This run uses the IHP SG13G2 PDK with a modified .lib file. The gates' delay, capacitance and power values were changed, so the results differ from those of the original IHP SG13G2. The other PDK files (.lef, .gds, wire RC) are unchanged.

<file path="src/rtl/add_pipe_pkg.sv">
// ============================================================================
// Module      : add_pipe_pkg
// Description : Shared mode encoding and helpers for the add_pipe block.
// Revision    : 1.0 - initial release
// ============================================================================
`default_nettype none

package add_pipe_pkg;

    localparam int MODE_W = 2;

    typedef enum logic [MODE_W-1:0] {
        MODE_ADD = 2'd0,
        MODE_SUB = 2'd1,
        MODE_ACC = 2'd2,
        MODE_CLR = 2'd3
    } mode_e;

    // Modes whose accepted transfer rewrites the running accumulator.
    function automatic logic touches_acc(input mode_e m);
        return (m == MODE_ACC) || (m == MODE_CLR);
    endfunction

endpackage

`default_nettype wire

</file>
<file path="src/rtl/add_pipe_stage.sv">
// ============================================================================
// Module      : add_pipe_stage
// Description : One pipeline slot: valid flag plus payload, loaded on enable.
// Revision    : 1.0 - initial release
// ============================================================================
`default_nettype none

module add_pipe_stage #(
    parameter int PW = 18
) (
    input  logic          clk,
    input  logic          rst_n,
    input  logic          en,
    input  logic          in_valid,
    input  logic [PW-1:0] in_data,
    output logic          out_valid,
    output logic [PW-1:0] out_data
);

    logic          r_valid;
    logic [PW-1:0] r_data;

    // Bubbles are loaded like real entries so the slot order is preserved.
    always_ff @(posedge clk) begin
        if (!rst_n) begin
            r_valid <= 1'b0;
            r_data  <= '0;
        end else if (en) begin
            r_valid <= in_valid;
            r_data  <= in_data;
        end
    end

    assign out_valid = r_valid;
    assign out_data  = r_data;

endmodule

`default_nettype wire

</file>
<file path="src/rtl/add_pipe.sv">
// ============================================================================
// Module      : add_pipe
// Description : Pipelined add/sub/accumulate unit with valid/ready handshake.
//               Optional macro ADD_PIPE_SAT_EN selects unsigned saturation.
// Revision    : 1.0 - initial release
// ============================================================================
`default_nettype none

module add_pipe
    import add_pipe_pkg::*;
#(
    parameter int WIDTH = 16,
    parameter int LAT   = 2
) (
    input  logic              clk,
    input  logic              rst_n,
    input  logic              in_valid,
    output logic              in_ready,
    input  logic [WIDTH-1:0]  a,
    input  logic [WIDTH-1:0]  b,
    input  logic [MODE_W-1:0] mode,
    output logic              out_valid,
    input  logic              out_ready,
    output logic [WIDTH-1:0]  c,
    output logic              cout,
    output logic              ovf
);

    localparam int PW = WIDTH + 2;

    mode_e            w_mode;
    logic             w_advance;
    logic             w_accept;
    logic [WIDTH:0]   w_sum;
    logic [WIDTH:0]   w_diff;
    logic [WIDTH:0]   w_accsum;
    logic [WIDTH-1:0] w_raw;
    logic [WIDTH-1:0] w_res;
    logic             w_cout;
    logic             w_ovf;
    logic [WIDTH-1:0] r_acc;

    logic             w_vld [LAT+1];
    logic [PW-1:0]    w_dat [LAT+1];

    assign w_mode    = mode_e'(mode);
    assign w_advance = !out_valid || out_ready;
    assign in_ready  = w_advance;
    assign w_accept  = in_valid && w_advance;

    assign w_sum    = {1'b0, a} + {1'b0, b};
    assign w_diff   = {1'b0, a} - {1'b0, b};
    assign w_accsum = {1'b0, r_acc} + {1'b0, a};

    // SUB reports "no borrow" on cout, so the borrow bit is inverted.
    always_comb begin
        w_raw  = '0;
        w_cout = 1'b0;
        w_ovf  = 1'b0;
        case (w_mode)
            MODE_ADD: begin
                w_raw  = w_sum[WIDTH-1:0];
                w_cout = w_sum[WIDTH];
                w_ovf  = (a[WIDTH-1] == b[WIDTH-1]) && (w_sum[WIDTH-1] != a[WIDTH-1]);
            end
            MODE_SUB: begin
                w_raw  = w_diff[WIDTH-1:0];
                w_cout = !w_diff[WIDTH];
                w_ovf  = (a[WIDTH-1] != b[WIDTH-1]) && (w_diff[WIDTH-1] != a[WIDTH-1]);
            end
            MODE_ACC: begin
                w_raw  = w_accsum[WIDTH-1:0];
                w_cout = w_accsum[WIDTH];
                w_ovf  = (r_acc[WIDTH-1] == a[WIDTH-1]) && (w_accsum[WIDTH-1] != a[WIDTH-1]);
            end
            default: begin
                w_raw  = '0;
                w_cout = 1'b0;
                w_ovf  = 1'b0;
            end
        endcase
    end

`ifdef ADD_PIPE_SAT_EN
    always_comb begin
        w_res = w_raw;
        if (((w_mode == MODE_ADD) || (w_mode == MODE_ACC)) && w_cout) begin
            w_res = '1;
        end else if ((w_mode == MODE_SUB) && !w_cout) begin
            w_res = '0;
        end
    end
`else
    assign w_res = w_raw;
`endif

    // CLR produces a zero result, so storing w_res covers both ACC and CLR.
    always_ff @(posedge clk) begin
        if (!rst_n) begin
            r_acc <= '0;
        end else if (w_accept && touches_acc(w_mode)) begin
            r_acc <= w_res;
        end
    end

    assign w_vld[0] = in_valid;
    assign w_dat[0] = {w_res, w_cout, w_ovf};

    generate
        for (genvar gi = 0; gi < LAT; gi++) begin : g_stage
            add_pipe_stage #(
                .PW (PW)
            ) u_stage (
                .clk       (clk),
                .rst_n     (rst_n),
                .en        (w_advance),
                .in_valid  (w_vld[gi]),
                .in_data   (w_dat[gi]),
                .out_valid (w_vld[gi+1]),
                .out_data  (w_dat[gi+1])
            );
        end
    endgenerate

    assign out_valid        = w_vld[LAT];
    assign {c, cout, ovf}   = w_dat[LAT];

endmodule

`default_nettype wire

</file>
<file path="config.mk">
export PLATFORM = ihp-sg13g2
export DESIGN_NAME = add_pipe
export DESIGN_NICKNAME = d
export VERILOG_FILES = /design/src/rtl/add_pipe_pkg.sv /design/src/rtl/add_pipe_stage.sv /design/src/rtl/add_pipe.sv
export SDC_FILE = /design/constraint.sdc
export NUM_CORES = 1
export LEC_CHECK = 0
export BUFFER_PORTS_ARGS = -buffer_cell sg13g2_buf_2
export CORE_ASPECT_RATIO = 1.4
export CORE_MARGIN = 24
export CORE_UTILIZATION = 35
export DETAILED_ROUTE_END_ITERATION = 8
export LIB_FILES = /design/modified/sg13g2_stdcell_typ_1p20V_25C.lib
export REMOVE_ABC_BUFFERS = 1
export SLEW_MARGIN = 20
export SYNTH_ARGS = -nofsm -noshare
export SYNTH_HDL_FRONTEND = slang
export SYNTH_HIERARCHICAL = 1
export SYNTH_SLANG_ARGS = --single-unit
</file>
<file path="constraint.sdc">
create_clock -name clk -period 2.95 [get_ports clk]
set_input_delay 0.885 -clock clk [delete_from_list [all_inputs] [get_ports clk]]
set_output_delay 0.885 -clock clk [all_outputs]
set_load 0.005 [all_outputs]
</file>
<file path="ihp-sg13g2_excerpts/config.mk">
# Some lines of ihp-sg13g2/config.mk
# The design's config.mk overrides what is set with ?=.
export DONT_USE_CELLS += \
sg13g2_lgcp_1 \
sg13g2_sighold \
sg13g2_slgcp_1 \
sg13g2_dfrbp_2
export MIN_ROUTING_LAYER    ?= Metal2
export MAX_ROUTING_LAYER    ?= Metal5
</file>
<file path="ihp-sg13g2_excerpts/tech.lef">
# Some lines of ihp-sg13g2/lef/sg13g2_tech.lef
LAYER Metal1
  TYPE ROUTING ;
  DIRECTION HORIZONTAL ;
  PITCH 0.42 ;
  WIDTH 0.16 ;
END Metal1
LAYER Metal2
  TYPE ROUTING ;
  DIRECTION VERTICAL ;
  PITCH 0.48 ;
  WIDTH 0.20 ;
END Metal2
LAYER Metal3
  TYPE ROUTING ;
  DIRECTION HORIZONTAL ;
  PITCH 0.42 ;
  WIDTH 0.20 ;
END Metal3
LAYER Metal4
  TYPE ROUTING ;
  DIRECTION VERTICAL ;
  PITCH 0.48 ;
  WIDTH 0.20 ;
END Metal4
LAYER Metal5
  TYPE ROUTING ;
  DIRECTION HORIZONTAL ;
  PITCH 0.42 ;
  WIDTH 0.20 ;
END Metal5
# Some lines of ihp-sg13g2/lef/sg13g2_stdcell.lef
SITE CoreSite
  CLASS CORE ;
  SIZE 0.48 BY 3.78 ;
END CoreSite
</file>
<file path="ihp-sg13g2_excerpts/setRC.tcl">
# Some lines of ihp-sg13g2/setRC.tcl
# Resistance in kohm and capacitance in pF, per um of wire. Final timing uses extracted values instead.
set_layer_rc -layer Metal2 -resistance 2.53519E-03 -capacitance 1.69121E-04
set_layer_rc -layer Metal3 -resistance 1.54329E-03 -capacitance 1.82832E-04
set_layer_rc -layer Metal4 -resistance 6.31424E-04 -capacitance 1.66454E-04
set_layer_rc -layer Metal5 -resistance 6.84051E-04 -capacitance 8.57431E-05
set_wire_rc -signal -resistance 2.07259E-03 -capacitance 1.73072E-04
set_wire_rc -clock -resistance 2.48603E-03 -capacitance 1.44812E-04
</file>
<file path="ihp-sg13g2_excerpts/modified/cells.lib">
/* Modified .lib (not the original IHP SG13G2 values) */
/* Excerpt of the modified library that the flow read. It holds, for a selection of cell families,
   the type with the most instances after synthesis of run 1. Some cells of the worst setup path
   after layout of run 1 are included. Some of that path's arcs have their delay table, with only
   the index points near the path's slews and loads. Further tables are examples, with their first
   few index points only. Other cells, attributes and tables are omitted. */
/* /design/modified/sg13g2_stdcell_typ_1p20V_25C.lib (modified) */
library (sg13g2_stdcell_typ_1p20V_25C) {
  delay_model : table_lookup;
  capacitive_load_unit (1,pf);
  leakage_power_unit : "1pW";
  time_unit : "1ns";
  voltage_unit : "1V";
  nom_voltage : 1.2;
  power_lut_template (POWER_7x7ds1) {
    variable_1 : input_transition_time;
    variable_2 : total_output_net_capacitance;
  }
  lu_table_template (TIMING_DELAY_7x7ds1) {
    variable_1 : input_net_transition;
    variable_2 : total_output_net_capacitance;
  }
  power_lut_template (passive_POWER_7x1ds1) {
    variable_1 : input_transition_time;
  }
  cell (sg13g2_a21oi_1) {
    area : 9.072;
    cell_leakage_power : 182.018;
    pin (Y) {
      direction : "output";
      function : "!((A1*A2)+B1)";
      timing () {
        related_pin : "A2";
        timing_sense : negative_unate;
        timing_type : combinational;
        cell_fall (TIMING_DELAY_7x7ds1) {
          index_1 ("0.0966, 0.174");
          index_2 ("0.001, 0.0234, 0.039");
          values ( \
            "0.077602, 0.187874, 0.256933", \
            "0.0978578, 0.222478, 0.294316" \
          );
        }
      }
    }
    pin (A1) {
      direction : "input";
      capacitance : 0.00280295;
    }
    pin (A2) {
      direction : "input";
      capacitance : 0.00283603;
    }
    pin (B1) {
      direction : "input";
      capacitance : 0.00267681;
    }
  }
  cell (sg13g2_and2_1) {
    area : 9.072;
    cell_leakage_power : 196.782;
    pin (X) {
      direction : "output";
      function : "(A*B)";
      timing () {
        related_pin : "B";
        timing_sense : positive_unate;
        timing_type : combinational;
        cell_fall (TIMING_DELAY_7x7ds1) {
          index_1 ("0.0186, 0.0966");
          index_2 ("0.001, 0.0234");
          values ( \
            "0.0509992, 0.0979109", \
            "0.0808137, 0.128664" \
          );
        }
      }
      internal_power () {
        related_pin : "B";
        rise_power (POWER_7x7ds1) {
          index_1 ("0.0186, 0.0966");
          index_2 ("0.001, 0.0234");
          values ( \
            "0.010648, 0.0111964", \
            "0.0103121, 0.010803" \
          );
        }
      }
    }
    pin (A) {
      direction : "input";
      capacitance : 0.00221203;
    }
    pin (B) {
      direction : "input";
      capacitance : 0.00220642;
    }
  }
  cell (sg13g2_buf_1) {
    area : 7.2576;
    cell_leakage_power : 215.118;
    pin (X) {
      direction : "output";
      function : "A";
      timing () {
        related_pin : "A";
        timing_sense : positive_unate;
        timing_type : combinational;
        cell_rise (TIMING_DELAY_7x7ds1) {
          index_1 ("0.0186, 0.0966");
          index_2 ("0.0234, 0.039");
          values ( \
            "0.121081, 0.166836", \
            "0.156689, 0.202519" \
          );
        }
      }
    }
    pin (A) {
      direction : "input";
      capacitance : 0.00205968;
    }
  }
  cell (sg13g2_dfrbpq_1) {
    area : 48.9888;
    cell_leakage_power : 607.514;
    pin (Q) {
      direction : "output";
      function : "IQ";
      timing () {
        related_pin : "CLK";
        timing_sense : non_unate;
        timing_type : rising_edge;
        cell_rise (TIMING_DELAY_7x7ds1) {
          index_1 ("0.0186, 0.0966, 0.174");
          index_2 ("0.001, 0.0234, 0.039");
          values ( \
            "0.114108, 0.161736, 0.193357", \
            "0.141535, 0.189582, 0.221288", \
            "0.160273, 0.208232, 0.23993" \
          );
        }
      }
    }
    pin (CLK) {
      direction : "input";
      capacitance : 0.00232653;
      internal_power () {
        rise_power (passive_POWER_7x1ds1) {
          index_1 ("0.0186, 0.0966");
          values ( \
            "0.0119305, 0.0115133" \
          );
        }
      }
    }
    pin (D) {
      direction : "input";
      capacitance : 0.00119248;
    }
    pin (RESET_B) {
      direction : "input";
      capacitance : 0.00427279;
    }
    ff (IQ,IQN) {
      clear : "RESET_B'";
      clocked_on : "CLK";
      next_state : "D";
    }
  }
  cell (sg13g2_inv_1) {
    area : 5.4432;
    cell_leakage_power : 113.406;
    pin (Y) {
      direction : "output";
      function : "!(A)";
      timing () {
        related_pin : "A";
        timing_sense : negative_unate;
        timing_type : combinational;
        cell_fall (TIMING_DELAY_7x7ds1) {
          index_1 ("0.0966, 0.174");
          index_2 ("0.001, 0.0234, 0.039");
          values ( \
            "0.0317474, 0.09428, 0.124386", \
            "0.0403254, 0.121516, 0.156938" \
          );
        }
      }
    }
    pin (A) {
      direction : "input";
      capacitance : 0.00235131;
    }
  }
  cell (sg13g2_mux2_1) {
    area : 18.144;
    cell_leakage_power : 285.753;
    pin (X) {
      direction : "output";
      function : "(!S*A0)+(S*A1)";
    }
    pin (A0) {
      direction : "input";
      capacitance : 0.00241908;
    }
    pin (A1) {
      direction : "input";
      capacitance : 0.00250961;
    }
    pin (S) {
      direction : "input";
      capacitance : 0.00439377;
    }
  }
  cell (sg13g2_mux2_2) {
    area : 19.9584;
    pin (X) {
      direction : "output";
      function : "(!S*A0)+(S*A1)";
      timing () {
        related_pin : "A1";
        timing_sense : positive_unate;
        timing_type : combinational;
        cell_fall (TIMING_DELAY_7x7ds1) {
          index_1 ("0.0186, 0.0966");
          index_2 ("0.001, 0.0468");
          values ( \
            "0.122952, 0.21589", \
            "0.157815, 0.25112" \
          );
        }
      }
    }
    pin (A0) {
      direction : "input";
      capacitance : 0.00241171;
    }
    pin (A1) {
      direction : "input";
      capacitance : 0.00250148;
    }
    pin (S) {
      direction : "input";
      capacitance : 0.0043867;
    }
  }
  cell (sg13g2_nand2_1) {
    area : 7.2576;
    cell_leakage_power : 198.239;
    pin (Y) {
      direction : "output";
      function : "!(A*B)";
      timing () {
        related_pin : "A";
        timing_sense : negative_unate;
        timing_type : combinational;
        cell_rise (TIMING_DELAY_7x7ds1) {
          index_1 ("0.0186, 0.0966, 0.174");
          index_2 ("0.001, 0.0234, 0.039");
          values ( \
            "0.0149939, 0.0573278, 0.0858634", \
            "0.0288457, 0.0854786, 0.115032", \
            "0.0357583, 0.107783, 0.140866" \
          );
        }
      }
    }
    pin (A) {
      direction : "input";
      capacitance : 0.00271277;
    }
    pin (B) {
      direction : "input";
      capacitance : 0.00279943;
    }
  }
  cell (sg13g2_nor2_1) {
    area : 7.2576;
    cell_leakage_power : 113.605;
    pin (Y) {
      direction : "output";
      function : "!(A+B)";
      timing () {
        related_pin : "A";
        timing_sense : negative_unate;
        timing_type : combinational;
        cell_rise (TIMING_DELAY_7x7ds1) {
          index_1 ("0.0186, 0.0966, 0.174");
          index_2 ("0.001, 0.0234, 0.039");
          values ( \
            "0.0285246, 0.117584, 0.178633", \
            "0.0446152, 0.138747, 0.200002", \
            "0.0533582, 0.157213, 0.21925" \
          );
        }
      }
    }
    pin (A) {
      direction : "input";
      capacitance : 0.00291905;
    }
    pin (B) {
      direction : "input";
      capacitance : 0.0028023;
    }
  }
  cell (sg13g2_o21ai_1) {
    area : 9.072;
    cell_leakage_power : 252.014;
    pin (Y) {
      direction : "output";
      function : "!((A1+A2)*B1)";
      timing () {
        related_pin : "A2";
        timing_sense : negative_unate;
        timing_type : combinational;
        cell_rise (TIMING_DELAY_7x7ds1) {
          index_1 ("0.0966, 0.174");
          index_2 ("0.001, 0.0234, 0.039");
          values ( \
            "0.0896553, 0.257032, 0.36691", \
            "0.110713, 0.292531, 0.402856" \
          );
        }
      }
    }
    pin (A1) {
      direction : "input";
      capacitance : 0.0030344;
    }
    pin (A2) {
      direction : "input";
      capacitance : 0.00300654;
    }
    pin (B1) {
      direction : "input";
      capacitance : 0.00288867;
    }
  }
  cell (sg13g2_or2_1) {
    area : 9.072;
    cell_leakage_power : 273.45;
    pin (X) {
      direction : "output";
      function : "(A+B)";
      timing () {
        related_pin : "A";
        timing_sense : positive_unate;
        timing_type : combinational;
        cell_rise (TIMING_DELAY_7x7ds1) {
          index_1 ("0.0186, 0.0966, 0.174");
          index_2 ("0.001, 0.0234, 0.039");
          values ( \
            "0.0377657, 0.0819685, 0.111069", \
            "0.0626654, 0.107219, 0.136354", \
            "0.078723, 0.123859, 0.152967" \
          );
        }
      }
    }
    pin (A) {
      direction : "input";
      capacitance : 0.00266625;
    }
    pin (B) {
      direction : "input";
      capacitance : 0.00248089;
    }
  }
  cell (sg13g2_tiehi) {
    area : 7.2576;
    cell_leakage_power : 78.9699;
    pin (L_HI) {
      direction : "output";
      function : "1";
    }
  }
  cell (sg13g2_xnor2_1) {
    area : 14.5152;
    cell_leakage_power : 292.15;
    pin (Y) {
      direction : "output";
      function : "!(A^B)";
      timing () {
        related_pin : "A";
        timing_sense : non_unate;
        timing_type : combinational;
        cell_rise (TIMING_DELAY_7x7ds1) {
          index_1 ("0.0186, 0.0966, 0.174");
          index_2 ("0.001, 0.0234, 0.039");
          values ( \
            "0.0407971, 0.139811, 0.20726", \
            "0.0614534, 0.163937, 0.231659", \
            "0.0742854, 0.184775, 0.253082" \
          );
        }
      }
      internal_power () {
        related_pin : "B";
        rise_power (POWER_7x7ds1) {
          index_1 ("0.0186, 0.0966, 0.174");
          index_2 ("0.001, 0.0234");
          values ( \
            "0.00628418, 0.00625806", \
            "0.0060178, 0.00614234", \
            "0.00602221, 0.00615336" \
          );
        }
      }
    }
    pin (A) {
      direction : "input";
      capacitance : 0.0053407;
    }
    pin (B) {
      direction : "input";
      capacitance : 0.00483389;
    }
  }
}
</file>
Results with the modified .lib:
After elaboration in Yosys (flattened, before gate mapping)
Index checks and enable logic that the tools add are counted.
- multiplexer cells: 3
- reduce and logical (&&, ||, !) cells: 10
- add/sub/neg operators: 3
- equality and inequality tests: 9
- operators by type and width (operator ; count):
    $pmux 16 s3 ; 1
    $add 16x16->17 ; 2
    $sub 16x16->17 ; 1
    $pmux 1 s3 ; 2
    $logic_and 1x1->1 ; 5
    $eq 2x2->1 const B ; 2
    $ne 1x1->1 ; 4
    $eq 1x1->1 ; 2
    $eq 2x1->1 const B ; 1
    $logic_not 1->1 ; 2
    $logic_not 2->1 ; 1
    $logic_or 1x1->1 ; 2
- register bits: 54
- word-level logic and storage cells: 30

Logic depth before layout (Yosys ltp)
Gate-level depths: netlist of run 1.
- depth after elaboration: 4
- depth in mapped cells: 15
- depth with buffers taken out: 12

Hierarchy
The synthesis of run 1 kept the hierarchy.
- by module, submodules not included (module ; times used ; area an instance (µm²) ; cells each):
    add_pipe ; 1 ; 5979.5 ; 554
    add_pipe_stage ; 2 ; 1578.5 ; 62

Least setup slack after synthesis of run 1
No wires, ideal clock.
- path kind: input to register
- start: input a[4]
- end: register g_stage[0].u_stage.r_data[0]
- stages on the path: 13
- buffers on the path: 2
- data arrival time: 2319 ps
- setup slack: 547 ps
- data required time: 2866 ps
- setup time: 84 ps
- cells stage by stage: buf_4 > buf_4 > o21ai_1 > a221oi_1 > a21o_2 > a21o_1 > a21oi_1 > o21ai_1 > a21oi_1 > a221oi_1 > o21ai_1 > mux2_2 > and2_1
- RTL lines (what ; line ; text):
    start: declaration ; add_pipe.sv:19 ; input logic [WIDTH-1:0] a,
    end signal: assignment ; add_pipe_stage.sv:30 ; r_data <= in_data;
    end: declaration ; add_pipe_stage.sv:21 ; logic [PW-1:0] r_data;

Use of the excerpt's cells after synthesis of run 1
- instances and area (cell type ; count ; total area (µm²)):
    nand2_1 ; 66 ; 479.0
    nor2_1 ; 57 ; 413.7
    and2_1 ; 55 ; 499.0
    dfrbpq_1 ; 54 ; 2645.4
    a21oi_1 ; 51 ; 462.7
    o21ai_1 ; 50 ; 453.6
    buf_1 ; 43 ; 312.1
    xnor2_1 ; 40 ; 580.6
    mux2_1 ; 27 ; 489.9
    inv_1 ; 26 ; 141.5
    mux2_2 ; 18 ; 359.3
    or2_1 ; 6 ; 54.4
    tiehi ; 3 ; 21.8
    other types (24) ; 182 ; 2223.7
    total ; 678 ; 9136.6

Slew, load and delay along the final worst setup path of run 1
With extracted wires. A load is pins plus wire; the timer also models wire resistance, so a delay can differ from the table's value at that load.
- path kind: input to register
- input arrival: 0.8850 ns
- arcs (cell type ; arc ; edge in and out ; input wire delay (ns) ; input slew (ns) ; load (pF) ; cell delay (ns) ; arrival at the output (ns)):
    buf_2 ; A->X ; rise->rise ; 0.0001 ; 0.0001 ; 0.0236 ; 0.0856 ; 0.9706
    buf_1 ; A->X ; rise->rise ; 0.0002 ; 0.0600 ; 0.0267 ; 0.1495 ; 1.1203
    inv_1 ; A->Y ; rise->fall ; 0.0001 ; 0.1206 ; 0.0122 ; 0.0684 ; 1.1888
    o21ai_1 ; B1->Y ; fall->rise ; 0.0001 ; 0.0502 ; 0.0141 ; 0.0875 ; 1.2764
    a21o_1 ; A1->X ; rise->rise ; 0.0003 ; 0.1725 ; 0.0144 ; 0.1976 ; 1.4742
    a21o_2 ; A1->X ; rise->rise ; 0.0003 ; 0.0780 ; 0.0175 ; 0.1529 ; 1.6274
    a21o_1 ; A2->X ; rise->rise ; 0.0004 ; 0.0576 ; 0.0161 ; 0.1594 ; 1.7872
    a21oi_1 ; A1->Y ; rise->fall ; 0.0002 ; 0.0828 ; 0.0177 ; 0.1518 ; 1.9392
    o21ai_1 ; A2->Y ; fall->rise ; 0.0003 ; 0.1322 ; 0.0108 ; 0.1752 ; 2.1147
    a21oi_1 ; A2->Y ; rise->fall ; 0.0001 ; 0.1507 ; 0.0066 ; 0.1216 ; 2.2364
    a221oi_1 ; B1->Y ; fall->rise ; 0.0001 ; 0.0746 ; 0.0039 ; 0.1505 ; 2.3869
    o21ai_1 ; B1->Y ; rise->fall ; 0.0000 ; 0.1269 ; 0.0040 ; 0.0733 ; 2.4603
    mux2_2 ; A1->X ; fall->fall ; 0.0000 ; 0.0541 ; 0.0025 ; 0.1419 ; 2.6023
    and2_1 ; B->X ; fall->fall ; 0.0000 ; 0.0382 ; 0.0029 ; 0.0625 ; 2.6647
- data arrival time: 2.6648 ns
- data required time: 3.0507 ns
- setup slack: 0.3860 ns

Results with the modified .lib:
==> results_dict.tcl, run 1 <==
set metrics [dict create \
    dr.pass1.iters 4 \
    avgSynthCellArea_sq_um 13.5 \
    start_kind "input pin" \
    grt_max_degree 9 \
    fin_tns_setup_ps 0 \
    finalPower_mw 1.99 \
    hp-class "reg -> reg" \
    yosys_warnings 5 \
    p_leak_nw 1380 \
    antenna_found_initial 0 \
    start_util_pct 36.2 \
    holdWs_ps 263 \
    drv_fanout 0 \
    path_class "in -> reg" \
    stdcell_count 780 \
    metal4_length_um 612 \
    clockRootBuffer "buf_8" \
    grt_pass1_wl_um 28500 \
    synth.distinct_cells 37 \
    critical_path.max_stage_delay_ps 200 \
    power.density_nw_per_um2 201 \
    numPortBuffers 57 \
    die_y_um 239 \
    drive_gt1_share_pct 12.3 \
    final_nets 818 \
    hpwl_um 15000 \
    crit_top_cell "o21ai_1" \
    cap_violations 0 \
    status "complete, no violations" \
    crit_path_cell_trace "buf_2 > buf_1 > inv_1 > o21ai_1 > a21o_1 > a21o_2 > a21o_1 > a21oi_1 > o21ai_1 > a21oi_1 > a221oi_1 > o21ai_1 > mux2_2 > and2_1" \
    tap-cell-count 0 \
    slew_violations 0 \
    fin_skew_ps 4.70 \
    syn_to_final_growth_pct 8.36 \
    wl_per_cell_um 23.1 \
    detail_route.vias_per_cell 5.87 \
    rsz0062_at_grt "false" \
    ctsResizeCount 0 \
    synthCells 678 \
    yosysSeqAreaShare_pct 29.0 \
    worstPathRequired_ps 3050 \
    path_max_fanout 6 \
    wl_um 18000 \
    cts_buffers 9 \
    ys.flop_type "dfrbpq_1" \
    cp.arrival_ps 2660 \
    worstMarginPinSlew_ps 382 \
    clk_pin_slew_ps 30 \
    hold_violations 0 \
    relSlewSlack_pct 84.7 \
    wl_metal3_um 7350 \
    hold_buffers 0 \
    placedCellCount 769 \
    netlist_area_sq_um 9140 \
    min_period_ps 2560 \
    cts_tree "done" \
    cts.htree.levels 3 \
    clock-sinks 54 \
    cts_setup_buffers 0 \
    finish.utilization_pct 39.2 \
    grt-ovfl-total 0 \
    finalSetupViolations 0 \
    ir_drop_mv 4.40 \
    gp_congestion 0.480 \
    via_count 4582 \
    fin_crit_sh_pct 86.9 \
    critPathCaptureType "register" \
    antenna_cells 0 \
    drt-metal2-wl_um 10100 \
    dieArea_sq_um 44100 \
    grt_pass1_vias 4526 \
    cts.path.max_buffers 2 \
    ys_ff_latch 54 \
    ant_nets 0 \
    drc 0 \
    max_clock_freq_mhz 390 \
    core_sq_um 25200 \
    cp_slowest_cell "a21o_1" \
    drt_iter0_drc 279 \
    ioPinCount 58 \
    insertion_delay_ps 180 \
    rows 49 \
    die_w_um 185 \
    grt_usage_pct 5.59 \
]
Yosys cell counts (3+ instances only):
cell type	number	area, sq um
nand4_1	6	65.3
buf_2	9	81.6
nor4_1	8	87.1
dfrbpq_1	54	2650
nand2_1	66	479
a221oi_1	19	276
nand3b_1	4	50.8
or3_1	3	38.1
and2_1	55	499
buf_16	5	227
nor2_1	57	414
and3_1	6	76.2
inv_1	26	142
nor2b_1	17	154
buf_4	4	58.1
a21o_1	13	165
tiehi	3	21.8
nand3_1	18	163
xor2_1	12	174
a22oi_1	19	206
a21oi_1	51	463
mux2_2	18	359
nor3_1	10	90.7
buf_1	43	312
mux2_1	27	490
o21ai_1	50	454
xnor2_1	40	581
or2_1	6	54.4
nand2b_1	18	163
per-layer routing:
metal	vias up	GRT usage [%]	share of wire [%]
Metal1	2501	-	-
Metal2	2001	15.0	56
Metal3	80	8.06	41
Metal4	0	0.0500	3.4
Metal5	-	0	0
final timing paths:
kind | to | slack, ps | from | cells past startpoint
setup / recovery | g_stage[0].u_stage/out_data[0] | 390 | a[1] | 14
hold / removal | r_acc[0] | 260 | r_acc[0] | 2
setup reg to reg | g_stage[0].u_stage/out_data[17] | 1080 | r_acc[1] | 12
hold reg to reg | r_acc[0] | 260 | r_acc[0] | 2
critical path: cells and delay by family:
kind,cells,cell delay (ps)
AOI/OAI and AO/OA,9,1270
buffers and inverters,3,310
muxes,1,140
and+or+nand+nor,1,60
registers in the layout, indices dropped and copies added, names as in the netlist:
register / count
r_acc: 16
g_stage.u_stage/out_data: 36
g_stage.u_stage/out_valid: 2
cells in the final DEF (no fill, tap or decap), types with 2 or more instances in the layout:
master,n
nand4_1,6
nand2b_1,18
or3_1,3
xnor2_1,40
or4_1,2
o21ai_1,50
a21o_1,13
nand3b_1,4
xor2_1,12
nor2_1,57
a21oi_1,51
nand2_1,66
mux2_2,18
a21oi_2,2
nand3_1,18
inv_1,26
and2_1,55
tiehi,54
buf_8,9
buf_2,62
buf_1,41
or2_1,6
nor4_1,8
and4_1,2
a221oi_1,19
nor3_1,10
dfrbpq_1,54
a22oi_1,19
nor2b_1,17
mux2_1,27
and3_1,6
cells by family after synthesis:
kind of cell              Yosys count  share of synthesized area, %
AOI/OAI and AO/OA                 155                          17.6
DFF                                54                          29.0
xor gates and xnor gates           52                          8.26
other                               3                         0.238
muxes                              45                          9.29
and+or+nand+nor                   281                          26.6
buffers and inverters              88                          9.06
report_power, final:
group	switching [mW]	internal (mW)
logic	0.202	0.196
clock network	0.161	0.277
registers	0.0206	1.14
area by class of cell:
type / instances / area, sq um
Timing Repair Buffer: 101 / 842
Tie cell: 54 / 392
Sequential cell: 54 / 2650
Clock buffer: 11 / 230
Multi-Input combinational cell: 533 / 5640
Fill cell: 1670 / 15300
Inverter: 27 / 149
through the flow:
step | setup slack, ps | area (sq um)
after floorplan | 590 | 8830
after global placement | 242 | 9670
after detailed placement | 231 | 9670
after CTS | 429 | 9900
after global routing | 252 | 9900
final | 386 | 9900
Power figures use the tool's default switching activity.
==> run 2, diff against run 1 <==
--- a/config.mk
+++ b/config.mk
@@ -9,6 +9,7 @@
 export CORE_ASPECT_RATIO = 1.4
 export CORE_MARGIN = 24
 export CORE_UTILIZATION = 35
+export CTS_BUF_LIST = sg13g2_buf_8
 export DETAILED_ROUTE_END_ITERATION = 8
 export LIB_FILES = /design/modified/sg13g2_stdcell_typ_1p20V_25C.lib
 export REMOVE_ABC_BUFFERS = 1
Results with the modified .lib:
==> run 2 against run 1 <==
Compared with the run above:
- non-clock buffer count stayed put
- critical path depth unchanged
- combinational power barely moved
- register-to-register slack about the same
- largest cell class unchanged
- clock-buffer cell count shrank 2
- die area unchanged
- via count about the same
- cell area is essentially flat
- routed wire length about the same
==> results_dict.tcl, run 2 (same netlist as run 1, synthesis figures left out) <==
set metrics [dict create \
    hold_buffers 0 \
    cts_tree "done" \
    clk_pin_slew_ps 30 \
    final_nets 818 \
    grt-ovfl-total 0 \
    ir_drop_mv 4.40 \
    drive_gt1_share_pct 12.1 \
    max_clock_freq_mhz 390 \
    final_common_cell "nand2_1" \
    antenna_found_initial 0 \
    timing.rr.start "r_acc[1]" \
    crit_path_cell_trace "buf_2 > buf_1 > inv_1 > o21ai_1 > a21o_1 > a21o_2 > a21o_1 > a21oi_1 > o21ai_1 > a21oi_1 > a221oi_1 > o21ai_1 > mux2_2 > and2_1" \
    grt_max_degree 9 \
    detail_route.vias_per_cell 5.87 \
    timing.rr.end "g_stage[0].u_stage/out_data[17]" \
    setup_ws_ps 385 \
    dp_slack_ps 231 \
    die_y_um 239 \
    fin_skew_ps 4.70 \
    ant_nets 0 \
    worstPathRequired_ps 3050 \
    hold-path-cell-count 2 \
    ctsResizeCount 0 \
    crit_buf_inv 3 \
    cap_violations 0 \
    critPathCaptureType "register" \
    tap-cell-count 0 \
    finalSetupViolations 0 \
    rows 49 \
    hpwl_um 15000 \
    cts_setup_buffers 0 \
    drt_iter0_drc 278 \
    placedCellCount 769 \
    reg2reg_setup_slack_ps 1080 \
    worstMarginPinSlew_ps 382 \
    crit_family "compound AO/OA/AOI/OAI gates" \
    start_kind "input pin" \
    core_sq_um 25200 \
    multiInputGateArea_sq_um 5640 \
    insertion_delay_ps 180 \
    cts.htree.levels 3 \
    crit_top_cell "o21ai_1" \
    rsz0062_at_grt "false" \
    cp.arrival_ps 2670 \
    nFillCells 1669 \
    dr.pass1.iters 4 \
    start_util_pct 36.2 \
    ioPinCount 58 \
    cts_buffers 9 \
    stdcell_count 780 \
    grt_usage_pct 5.59 \
    power.density_nw_per_um2 200 \
    gp_congestion 0.480 \
    hold_violations 0 \
    fin_crit_sh_pct 86.9 \
    via_count 4579 \
    clockRootBuffer "buf_8" \
    ff2ff_path_depth 12 \
    path_class "in -> reg" \
    fin_tns_setup_ps 0 \
    critical_path.max_stage_delay_ps 200 \
    grt_pass1_wl_um 28500 \
    largest_reg_flops 36 \
    p_leak_nw 1380 \
    drc 0 \
    hp-class "reg -> reg" \
    relSlewSlack_pct 84.7 \
    clock-sinks 54 \
    slew_violations 0 \
    antenna_cells 0 \
    cp_slowest_cell "a21o_1" \
    die_w_um 185 \
    numPortBuffers 57 \
    status "complete, no violations" \
    syn_to_final_growth_pct 8.28 \
    final_cell_mix "nand2_1 (66), buf_2 (60), nor2_1 (57)" \
    dieArea_sq_um 44100 \
    seq_area_sq_um 2650 \
    min_period_ps 2560 \
    cts.path.max_buffers 2 \
    path_max_fanout 6 \
    wl_per_cell_um 23.1 \
    holdCritStartpoint "r_acc[0]" \
    hold_path_end "r_acc[0]" \
    wl_um 18100 \
    drv_fanout 0 \
    grt_pass1_vias 4527 \
]
run 2: per-layer routing:
metal	global-route usage, %	part of all wire (%)	up-vias	routed length (um)
Metal2	15.0	56	2000	10100
Metal5	0	0	-	0
Metal4	0.0500	3.4	0	609
Metal3	8.06	41	80	7360
Metal1	-	-	2499	-
run 2: per-stage QoR:
stage	total power [mW]	utilization (%)	cell area (sq um)	hold slack [ps]
after floorplan	1.43	-	8830	227
after global placement	1.56	38.3	9670	250
after detailed placement	1.57	38.3	9670	255
after CTS	2.00	39.2	9890	261
after global routing	2.07	39.2	9890	277
final	1.98	39.2	9890	263
run 2: worst max-delay path by stage:
stage | startpoint | end | slack, ps | cells past startpoint
6_report | a[1] | g_stage[0].u_stage/out_data[0] | 390 | 14
5_1_grt | a[1] | g_stage[0].u_stage/out_data[0] | 250 | 14
4_1_cts | a[1] | g_stage[0].u_stage/out_data[0] | 430 | 14
3_5_place_dp | a[1] | g_stage[0].u_stage/out_data[0] | 230 | 14
3_3_place_gp | a[1] | g_stage[0].u_stage/out_data[0] | 240 | 14
2_1_floorplan | a[1] | g_stage[0].u_stage/out_data[0] | 590 | 12
run 2: worst min-delay path, stage by stage (launching register included):
cell      delay, ps
dfrbpq_1        160
nand2_1          30
a21oi_1          50
run 2: report_power, final:
group          internal (mW)  switching (mW)
clock                  0.264           0.161
combinational          0.196           0.202
sequential              1.14          0.0206
run 2: layout make-up:
cell class	instances	area share (%)
timing repair buffer	101	8.51
clock buffer	9	2.15
sequential	54	26.7
tie	54	3.96
inverter	27	1.50
multi-input combinational	533	57.0
clock inverter	2	0.110
==> run 3, diff against run 2 <==
--- a/config.mk
+++ b/config.mk
@@ -12,6 +12,7 @@
 export CTS_BUF_LIST = sg13g2_buf_8
 export DETAILED_ROUTE_END_ITERATION = 8
 export LIB_FILES = /design/modified/sg13g2_stdcell_typ_1p20V_25C.lib
+export PLACE_DENSITY = 0.62
 export REMOVE_ABC_BUFFERS = 1
 export SLEW_MARGIN = 20
 export SYNTH_ARGS = -nofsm -noshare
Results with the modified .lib:
==> run 3 against run 2 <==
Compared with the run above:
- die area did not move
- clock skew rose by 2.9 ps
- sequential power barely moved
- fmax fell by 1.6%
- routed wire length fell by 0.45%
- highest routed layer unchanged
- first-iteration DRC count fell by 11%
- final cell count did not move
==> results_dict.tcl, run 3 (same netlist as run 1, synthesis figures left out) <==
set metrics [dict create \
    gp_congestion 0.480 \
    hold_buffers 0 \
    max_clock_freq_mhz 384 \
    worstMarginPinSlew_ps 370 \
    crit_path_cell_trace "buf_2 > buf_1 > and3_1 > a221oi_1 > a221oi_1 > a21o_1 > a21o_1 > nand2b_1 > a221oi_1 > a21oi_1 > xor2_1 > o21ai_1 > mux2_2 > and2_1" \
    status "complete, no violations" \
    slew_violations 0 \
    ant_nets 0 \
    top_layer_used "Metal4" \
    ctsResizeCount 0 \
    path_class "in -> reg" \
    fin_skew_ps 7.60 \
    drv_fanout 0 \
    largest_reg_flops 36 \
    grt-ovfl-total 0 \
    critical_path.max_stage_delay_ps 360 \
    ioPinCount 58 \
    wl_um 18000 \
    finalSetupViolations 0 \
    reg2reg_setup_slack_ps 1190 \
    drt-metal2-wl_um 9870 \
    core_sq_um 25200 \
    ir_drop_mv 3.19 \
    grt_usage_pct 5.56 \
    dr.pass1.iters 4 \
    finalPower_mw 1.99 \
    grt_pass1_vias 4593 \
    hold_violations 0 \
    rsz0062_at_grt "false" \
    cts.htree.levels 3 \
    critPathCaptureType "register" \
    relSlewSlack_pct 85.2 \
    hpwl_um 14900 \
    fin_tns_setup_ps 0 \
    clockRootBuffer "buf_8" \
    grt_max_degree 9 \
    power.density_nw_per_um2 201 \
    hp-class "reg -> reg" \
    tap-cell-count 0 \
    final_common_cell "nand2_1" \
    detail_route.vias_per_cell 5.93 \
    drc 0 \
    wl_metal3_um 7540 \
    crit_top_cell "a221oi_1" \
    syn_to_final_growth_pct 8.28 \
    grt_pass1_wl_um 28500 \
    fin_crit_sh_pct 88.3 \
    cts_setup_buffers 0 \
    p_leak_nw 1380 \
    metal4_length_um 553 \
    final_nets 818 \
    cp.arrival_ps 2710 \
    antenna_cells 0 \
    cap_violations 0 \
    cts_tree "done" \
    die_w_um 185 \
    antenna_found_initial 0 \
    path_max_fanout 7 \
    clk_pin_slew_ps 30 \
    clock-sinks 54 \
    drt_iter0_drc 247 \
    min_period_ps 2610 \
    die_y_um 239 \
    insertion_delay_ps 190 \
    wl_per_cell_um 23.0 \
    cts_buffers 9 \
    cp_slowest_cell "a221oi_1" \
    dieArea_sq_um 44100 \
    cts.path.max_buffers 2 \
    worstPathRequired_ps 3050 \
    start_kind "input pin" \
    final_cell_mix "nand2_1 (66), buf_2 (60), nor2_1 (57)" \
    rows 49 \
    start_util_pct 36.2 \
    via_count 4623 \
    drive_gt1_share_pct 12.1 \
    numPortBuffers 57 \
]
run 3: routing by layer:
metal   global-route usage (%)  vias to the layer above
Metal3                    8.55                       75
Metal2                    14.1                     2047
Metal5                       0                        -
Metal4                   0.110                        0
Metal1                       -                     2501
run 3: worst max-delay path: cells and delay by family:
family | cells | cell delay [ps]
AOI/OAI and AO/OA | 7 | 1120
muxes | 1 | 140
buffers and inverters | 2 | 220
and+or+nand+nor | 3 | 240
xor gates and xnor gates | 1 | 100
run 3: final timing paths:
check / from / endpoint / cells after the start
worst max-delay path: a[0] / g_stage[0].u_stage/out_data[15] / 14
worst min-delay path: r_acc[0] / r_acc[0] / 2
worst max register to register: r_acc[1] / g_stage[0].u_stage/out_data[0] / 12
worst min register to register: r_acc[0] / r_acc[0] / 2
run 3: cell type report:
type | instances | area, sq um
fill | 1679 | 15400
sequential | 54 | 2650
inverter | 27 | 149
tie | 54 | 392
timing repair buffer | 101 | 842
clock buffer | 9 | 212
multi-input combinational | 533 | 5640
clock inverter | 2 | 10.9
run 3: power by group:
part,total (mW),switching [mW],internal (mW)
registers,1.15,0.0195,1.14
clock network,0.432,0.167,0.264
logic,0.401,0.204,0.197
run 3: metrics by stage:
step                      utilization (%)  setup WS (ps)  instance area [sq um]  instances  hold WS, ps
after floorplan                         -            590                   8830        668          227
after global placement               38.3            237                   9670        769          254
after detailed placement             38.3            207                   9670        769          257
after CTS                            39.2            414                   9890        780          264
after global routing                 39.2            208                   9890        780          294
final                                39.2            344                   9890        780          259
